[config.mk]
export PLATFORM = asap7
export DESIGN_NAME = ps2_keyboard
export DESIGN_NICKNAME = d
export VERILOG_FILES = /design/src/rtl/ps2_pkg.sv /design/src/rtl/scan_fifo.sv /design/src/rtl/ps2_keyboard.sv
export SDC_FILE = /design/constraint.sdc
export NUM_CORES = 1
export LEC_CHECK = 0
export BUFFER_PORTS_ARGS = -buffer_cell BUFx2_ASAP7_75t_R
export CAP_MARGIN = 30
export CORE_MARGIN = 2.5
export CORE_UTILIZATION = 54
export CORNER = BC
export CTS_CLUSTER_SIZE = 28
export DETAILED_ROUTE_END_ITERATION = 8
export PLACE_DENSITY = 0.87
export SLEW_MARGIN = 20
export SYNTH_ARGS = -nofsm -noshare
export SYNTH_HDL_FRONTEND = slang
export SYNTH_HIERARCHICAL = 1
export SYNTH_MINIMUM_KEEP_SIZE = 0
export SYNTH_SLANG_ARGS = --single-unit
[constraint.sdc]
# times in ps, capacitances in fF
create_clock -name clk -period 295 [get_ports clk]
set_input_delay 29.5 -clock clk [delete_from_list [all_inputs] [get_ports clk]]
set_output_delay 29.5 -clock clk [all_outputs]
set_load 1 [all_outputs]
[src/rtl/ps2_pkg.sv]
// Shared types and constants for the PS/2 keyboard receiver.
package ps2_pkg;

  // Frame receive states
  typedef enum logic [1:0] {
    IDLE   = 2'd0,
    DATA   = 2'd1,
    PARITY = 2'd2,
    STOP   = 2'd3
  } ps2_state_e;

  localparam int unsigned PS2_DATA_BITS = 8;

  // statusFlags bit positions
  localparam int unsigned STAT_OVF_BIT = 0;
  localparam int unsigned STAT_ERR_BIT = 1;
  localparam int unsigned STAT_W       = 2;

endpackage

[src/rtl/scan_fifo.sv]
// Synchronous scan-code FIFO. A pop on empty is ignored; a push on full
// only succeeds when a pop frees the head in the same cycle.
module scan_fifo
  import ps2_pkg::*;
#(
  parameter int unsigned DEPTH = 4
) (
  input  logic                     clk,
  input  logic                     rst,
  input  logic                     push,
  input  logic                     pop,
  input  logic [PS2_DATA_BITS-1:0] wdata,
  output logic [PS2_DATA_BITS-1:0] head_c,
  output logic                     full_c,
  output logic                     empty_c
);

  localparam int unsigned AW = (DEPTH > 1) ? $clog2(DEPTH) : 1;
  localparam int unsigned CW = $clog2(DEPTH + 1);

  logic [PS2_DATA_BITS-1:0] mem_q [DEPTH];
  logic [PS2_DATA_BITS-1:0] mem_d [DEPTH];
  logic [AW-1:0]            wr_ptr_q, wr_ptr_d;
  logic [AW-1:0]            rd_ptr_q, rd_ptr_d;
  logic [CW-1:0]            count_q,  count_d;
  logic                     do_push, do_pop;

  assign empty_c = (count_q == '0);
  assign full_c  = (count_q == CW'(DEPTH));
  assign head_c  = empty_c ? '0 : mem_q[rd_ptr_q];

  // Resolve push/pop against occupancy and compute next pointers/storage
  always_comb begin
    mem_d    = mem_q;
    wr_ptr_d = wr_ptr_q;
    rd_ptr_d = rd_ptr_q;
    count_d  = count_q;
    do_pop   = pop && !empty_c;
    do_push  = push && (!full_c || do_pop);
    if (do_push) begin
      mem_d[wr_ptr_q] = wdata;
      wr_ptr_d        = AW'(wr_ptr_q + AW'(1));
    end
    if (do_pop) begin
      rd_ptr_d = AW'(rd_ptr_q + AW'(1));
    end
    count_d = CW'(count_q + CW'(do_push) - CW'(do_pop));
  end

  // FIFO state registers
  always_ff @(posedge clk) begin
    if (!rst) begin
      mem_q    <= '{default: '0};
      wr_ptr_q <= '0;
      rd_ptr_q <= '0;
      count_q  <= '0;
    end else begin
      mem_q    <= mem_d;
      wr_ptr_q <= wr_ptr_d;
      rd_ptr_q <= rd_ptr_d;
      count_q  <= count_d;
    end
  end

endmodule

[src/rtl/ps2_keyboard.sv]
// PS/2 keyboard receiver: deserialises device-to-host frames, checks
// framing and odd parity, buffers scan codes and raises a level interrupt.
module ps2_keyboard
  import ps2_pkg::*;
#(
  parameter int unsigned FIFO_DEPTH     = 4,
  parameter int unsigned TIMEOUT_CYCLES = 50000,
  parameter logic [3:0]  INT_INDEX      = 4'h1
) (
  input  logic               clk,
  input  logic               rst,
  input  logic               ps2Clk,
  input  logic               ps2Data,
  input  logic               intAck,
  output logic               hardwareInterruptSignal,
  output logic [3:0]         hardwareInterruptIndex,
  output logic [15:0]        keyboardData,
  output logic [STAT_W-1:0]  statusFlags
);

  localparam int unsigned CNT_W = $clog2(PS2_DATA_BITS);
  localparam int unsigned TO_W  = $clog2(TIMEOUT_CYCLES + 1);
  localparam logic [TO_W-1:0] TO_LAST = TO_W'(TIMEOUT_CYCLES - 1);

  // Pin synchronisers and edge detector
  logic clk_s1_q, clk_s1_d, clk_s2_q, clk_s2_d, clk_prev_q, clk_prev_d;
  logic fall_q, fall_d;
  logic dat_s1_q, dat_s1_d, dat_s2_q, dat_s2_d, dat_q, dat_d;

  // Receiver state
  ps2_state_e               state_q, state_d;
  logic [CNT_W-1:0]         bit_cnt_q, bit_cnt_d;
  logic [PS2_DATA_BITS-1:0] shift_q, shift_d;
  logic                     parity_q, parity_d;
  logic [TO_W-1:0]          to_cnt_q, to_cnt_d;
  logic [STAT_W-1:0]        flags_q, flags_d;
  logic [3:0]               idx_q, idx_d;
  logic                     push_c, err_set_c, ovf_set_c;

  logic [PS2_DATA_BITS-1:0] head_c;
  logic                     full_c, empty_c;

  // Two-stage synchronisers; falling edge registered from the second stage
  always_comb begin
    clk_s1_d   = ps2Clk;
    clk_s2_d   = clk_s1_q;
    clk_prev_d = clk_s2_q;
    fall_d     = clk_prev_q & ~clk_s2_q;
    dat_s1_d   = ps2Data;
    dat_s2_d   = dat_s1_q;
    dat_d      = dat_s2_q;
  end

  // Synchroniser and edge registers (pins idle high)
  always_ff @(posedge clk) begin
    if (!rst) begin
      clk_s1_q   <= 1'b1;
      clk_s2_q   <= 1'b1;
      clk_prev_q <= 1'b1;
      fall_q     <= 1'b0;
      dat_s1_q   <= 1'b1;
      dat_s2_q   <= 1'b1;
      dat_q      <= 1'b1;
    end else begin
      clk_s1_q   <= clk_s1_d;
      clk_s2_q   <= clk_s2_d;
      clk_prev_q <= clk_prev_d;
      fall_q     <= fall_d;
      dat_s1_q   <= dat_s1_d;
      dat_s2_q   <= dat_s2_d;
      dat_q      <= dat_d;
    end
  end

  // Frame FSM, timeout and sticky flags
  always_comb begin
    state_d   = state_q;
    bit_cnt_d = bit_cnt_q;
    shift_d   = shift_q;
    parity_d  = parity_q;
    flags_d   = flags_q;
    idx_d     = INT_INDEX;
    push_c    = 1'b0;
    err_set_c = 1'b0;

    if (fall_q || state_q == IDLE) begin
      to_cnt_d = '0;
    end else if (to_cnt_q != TO_LAST) begin
      to_cnt_d = TO_W'(to_cnt_q + TO_W'(1));
    end else begin
      to_cnt_d = to_cnt_q;
    end

    unique case (state_q)
      IDLE: begin
        if (fall_q) begin
          if (!dat_q) begin
            shift_d   = '0;
            bit_cnt_d = '0;
            state_d   = DATA;
          end else begin
            err_set_c = 1'b1;
          end
        end
      end
      DATA: begin
        if (fall_q) begin
          shift_d   = {dat_q, shift_q[PS2_DATA_BITS-1:1]};
          bit_cnt_d = CNT_W'(bit_cnt_q + CNT_W'(1));
          if (bit_cnt_q == CNT_W'(PS2_DATA_BITS - 1)) begin
            state_d = PARITY;
          end
        end
      end
      PARITY: begin
        if (fall_q) begin
          parity_d = dat_q;
          state_d  = STOP;
        end
      end
      STOP: begin
        if (fall_q) begin
          if (dat_q && (^{shift_q, parity_q})) begin
            push_c = 1'b1;
          end else begin
            err_set_c = 1'b1;
          end
          state_d = IDLE;
        end
      end
      default: state_d = IDLE;
    endcase

    // A stalled partial frame is silently abandoned
    if (!fall_q && state_q != IDLE && to_cnt_q == TO_LAST) begin
      state_d = IDLE;
      shift_d = '0;
    end

    // Overflow only when the push cannot ride on a same-cycle pop
    ovf_set_c = push_c && full_c && !intAck;
    if (ovf_set_c) flags_d[STAT_OVF_BIT] = 1'b1;
    if (err_set_c) flags_d[STAT_ERR_BIT] = 1'b1;
  end

  // Receiver state registers
  always_ff @(posedge clk) begin
    if (!rst) begin
      state_q   <= IDLE;
      bit_cnt_q <= '0;
      shift_q   <= '0;
      parity_q  <= 1'b0;
      to_cnt_q  <= '0;
      flags_q   <= '0;
      idx_q     <= '0;
    end else begin
      state_q   <= state_d;
      bit_cnt_q <= bit_cnt_d;
      shift_q   <= shift_d;
      parity_q  <= parity_d;
      to_cnt_q  <= to_cnt_d;
      flags_q   <= flags_d;
      idx_q     <= idx_d;
    end
  end

  scan_fifo #(
    .DEPTH (FIFO_DEPTH)
  ) u_fifo (
    .clk     (clk),
    .rst     (rst),
    .push    (push_c),
    .pop     (intAck),
    .wdata   (shift_q),
    .head_c  (head_c),
    .full_c  (full_c),
    .empty_c (empty_c)
  );

  assign hardwareInterruptSignal = !empty_c;
  assign hardwareInterruptIndex  = idx_q;
  assign keyboardData            = {8'h00, head_c};
  assign statusFlags             = flags_q;

endmodule

==> summary.md <==
| Metric | Value |
|---|---|
| Seq cells post-synth | `79` |
| Clock Tree Buf Depth | `2` |
| Min-Delay Path Class | `input pin to register` |
| Kind of cell adding the most delay to the critical path | `XOR/XNOR gates` |
| Tcrit/Tclk final | `between 90% and 100%` |
| # Max-Cap Violations | `0` |
| CTS sink count | `79` |
| Leakage | `between 30 and 40 nW` |
| Number of nets with antenna violations after routing | `0` |
| First-pass GRT wire length | `about 1.4 mm` |
| WHS | `roughly 3.7 ps` |
| Post-layout min period | `about 290 ps` |
| Crit-path max cell delay | `~45 ps` |
| Grt total ovfl | `0` |
| WP data required | `between 300 and 400 ps` |
| IO Port Bufs | `16` |
| Share of cells above drive strength 1 | `about 38%` |
| Worst vdd ir | `between 0.006 and 0.007 V` |
| Critical path class | `register to register` |
| R2R cell count | `11` |
| Area grow syn2layout | `9.66%` |
| Synth Instances | `roughly 410` |
| Post-placement cell area | `around 57 µm²` |
| Clock skew | `about 5.2 ps` |
| Die Y | `roughly 15 µm` |
| GRT Util Overall | `around 4.7%` |
| Final setup viols | `0` |
| Die footprint | `~230 µm²` |
| Crit start category | `register` |
| Max Slew Vio Count | `0` |
| Worst-Skew Late Latency | `around 50 ps` |
| Status | `finished, final reports clean` |
| NetSw | `between 0.2 and 0.3 mW` |
| Cell Pwr Density | `roughly 17000 mW/mm²` |
| Sw frac | `approximately a quarter` |
| RSZ-0062 raised after global routing | `yes` |
| Layout Nets | `approximately 440` |
| Initial core utilization | `a little under three fifths` |
| Combinational Power Share | `about a fifth` |
| Core ar. | `97.1 µm²` |
| Final instance area | `about 60 µm²` |
| Std cell rows | `36` |
| IO Count | `28` |
| Unique masters post-synth | `33` |
| Slowest-stage cell, CP | `DFFHQNx1` |
| Register-to-register setup slack | `between 3 and 4 ps` |
| Most used cell, CP | `XNOR2x2` |
| Maximum net fanout on the critical path | `2` |
| Vias per cell | `around 7` |
| Top post-synthesis cells by area | `DFFHQNx1 42%, OA211x2 12%, NAND2x1 8.9%, INVx1 3.8%, BUFx2 3.3%` |
| FFs w/ async S/R, synth | `0%` |
| Num CTS Buffers | `9` |
| Syn avg cell area | `between 0.1 and 0.15 µm²` |
| Register area share after synthesis | `a little over two fifths` |
| Final Hold Viols | `0` |
| Placer Congestion | `0.535` |
| WP depth | `11` |
| Critical Path End | `u_fifo/count_q[2]$_SDFF_PN0_` |
| 1st-iter DRT viols | `111` |
| Crit path DAT | `333 ps` |
| First drt pass iteration count | `4` |
| Synth area leader | `DFFHQNx1` |
| Clock power share | `between 30% and 40%` |
| Post-DP HPWL | `606 µm` |
| Drt drc | `0` |
| Commonest non-fill, non-tap cell in the layout | `DFFHQNx1` |
| Rel. slew slack | `roughly 75%` |
| Worst slew pin tran | `79.0 ps` |
| WP buf/inv | `0` |
| Drt total wl | `approximately 900 µm` |
| Flop pwr share | `approximately 42%` |
| R2R Path End | `u_fifo/count_q[2]$_SDFF_PN0_` |
| Clock root cell | `BUFx2` |
| Vias | `~3.5k` |
| Yosys top cell area share | `around 42%` |
| Mapped cell area | `about 55 µm²` |
| Setup TNS | `0 ps` |
| Dominant synthesized flop cell | `DFFHQNx1` |
| CP Capture Type | `register` |
| TritonCTS clock tree | `done` |
| Routed len/inst | `around 1.7 µm` |
| Diode count | `0` |
| H-tree Lvls | `3` |
| Peak Freq | `3.43 GHz` |
| Largest net degree at the start of global routing | `37` |
| Worst Setup SP | `shift_q[5]$_SDFFE_PP0P_` |
| Clock transition at path regs | `between 20 and 30 ps` |
| Most frequent cells in the layout | `79 x DFFHQNx1, 56 x NAND2x1, 55 x OA211x2` |
| Ys Warns | `33` |
| CP Cell Sequence | `XNOR2x2 > XNOR2x2 > XNOR2x2 > XNOR2x2 > AND5x2 > XNOR2x2 > NOR2x1 > FAx1 > XNOR2x2 > XNOR2x2 > AND2x2` |
| Core Util, Final | `about three fifths` |
| FF-to-FF Start | `shift_q[5]$_SDFFE_PP0P_` |
| Vias in the first global route | `3226` |
| Die X | `15.1 µm` |
| P_int | `around 0.77 mW` |
state kept, by name, indices dropped and copies added, names as in the netlist, 2 cells and up:
name and count:
to_cnt_q 16, shift_q 8, u_fifo/wr_ptr_q 2, statusFlags 2, u_fifo/count_q 3, u_fifo/rd_ptr_q 2, u_fifo/mem_q 32, bit_cnt_q 3
state_q 2
worst reg2reg max path, stage delays in order (launching register included):
cell and delay, ps:
DFFHQNx1 45, XNOR2x2 28, XNOR2x2 21, XNOR2x2 25, XNOR2x2 22, AND5x2 25
XNOR2x2 24, NOR2x1 11, FAx1 21, XNOR2x2 29, XNOR2x2 20, AND2x2 14
per-stage QoR:
stage / std cells / setup slack [ps] / total power, mW
floorplan: 423 / -5.71 / 0.629
global placement: 490 / 5.26 / 0.657
detailed placement: 490 / 1.41 / 0.660
CTS: 509 / 1.50 / 1.03
global route: 509 / -2.35 / 1.05
finish: 509 / 3.81 / 1.03
worst min path at each step:
stage	startpoint	endpoint	slack, ps	cells after the start
after global routing	ps2Data	dat_s1_q$_SDFF_PN1_	2	3
after global placement	dat_d$_SDFF_PN1_	dat_q$_SDFF_PN1_	31	1
after floorplan	rst	hardwareInterruptIndex[0]$_DFF_P_	20	0
final	ps2Data	dat_s1_q$_SDFF_PN1_	4	3
after CTS	ps2Clk	clk_s1_q$_SDFF_PN1_	3	3
after detailed placement	dat_s1_q$_SDFF_PN1_	dat_d$_SDFF_PN1_	31	1
kinds of logic after synthesis:
logic type	share of synthesized area, %
buffers and inverters	8.12
AO/OA/AOI/OAI	22.9
AND/OR/NAND/NOR	21.5
flip-flops	42.1
XOR/XNOR	5.03
adder cells (fa/ha/maj)	0.373
other	0.0799
cell usage after synthesis, types with 6 or more instances:
cell type and count:
DFFHQNx1 79, NAND2x1 56, OA211x2 55, INVx1 48
BUFx2 25, NOR2x1 15, AO21x1 14, OA21x2 14
OR3x1 13, AND3x1 12, AND2x2 11, XNOR2x2 10
OA22x2 8, OR2x2 7, OAI21x1 6
layout make-up:
type	count	area (µm²)
fill	482	37.0
multi-input combinational	254	27.4
sequential	79	23.0
clock buffer	16	2.67
timing repair buffer	28	2.20
inverter	49	2.16
tap	72	2.10
tie	11	0.481
per-layer routing:
metal / global-route usage (%) / routed length (µm) / up-vias
M7: 0 / 0 / -
M6: 0 / 0 / 0
M5: 1.16 / 21 / 2
M4: 1.59 / 59 / 28
M3: 9.95 / 465 / 181
M2: 9.95 / 338 / 1867
M1: - / - / 1410
what timing repair did:
item,in CTS,in global routing
hold endpoints to repair,3,0
resized for setup,0,1
setup endpoints to repair,0,1
hold buffers,3,0
setup buffers,0,0
power groups by stage:
stage	clock, mW	sequential [mW]	combinational (mW)
after global routing	0.397	0.436	0.219
after detailed placement	0	0.451	0.209
after floorplan	0	0.449	0.180
final	0.385	0.435	0.209
after CTS	0.386	0.435	0.210
after global placement	0	0.451	0.206
Note: power is estimated with default switching activity, not from simulation.
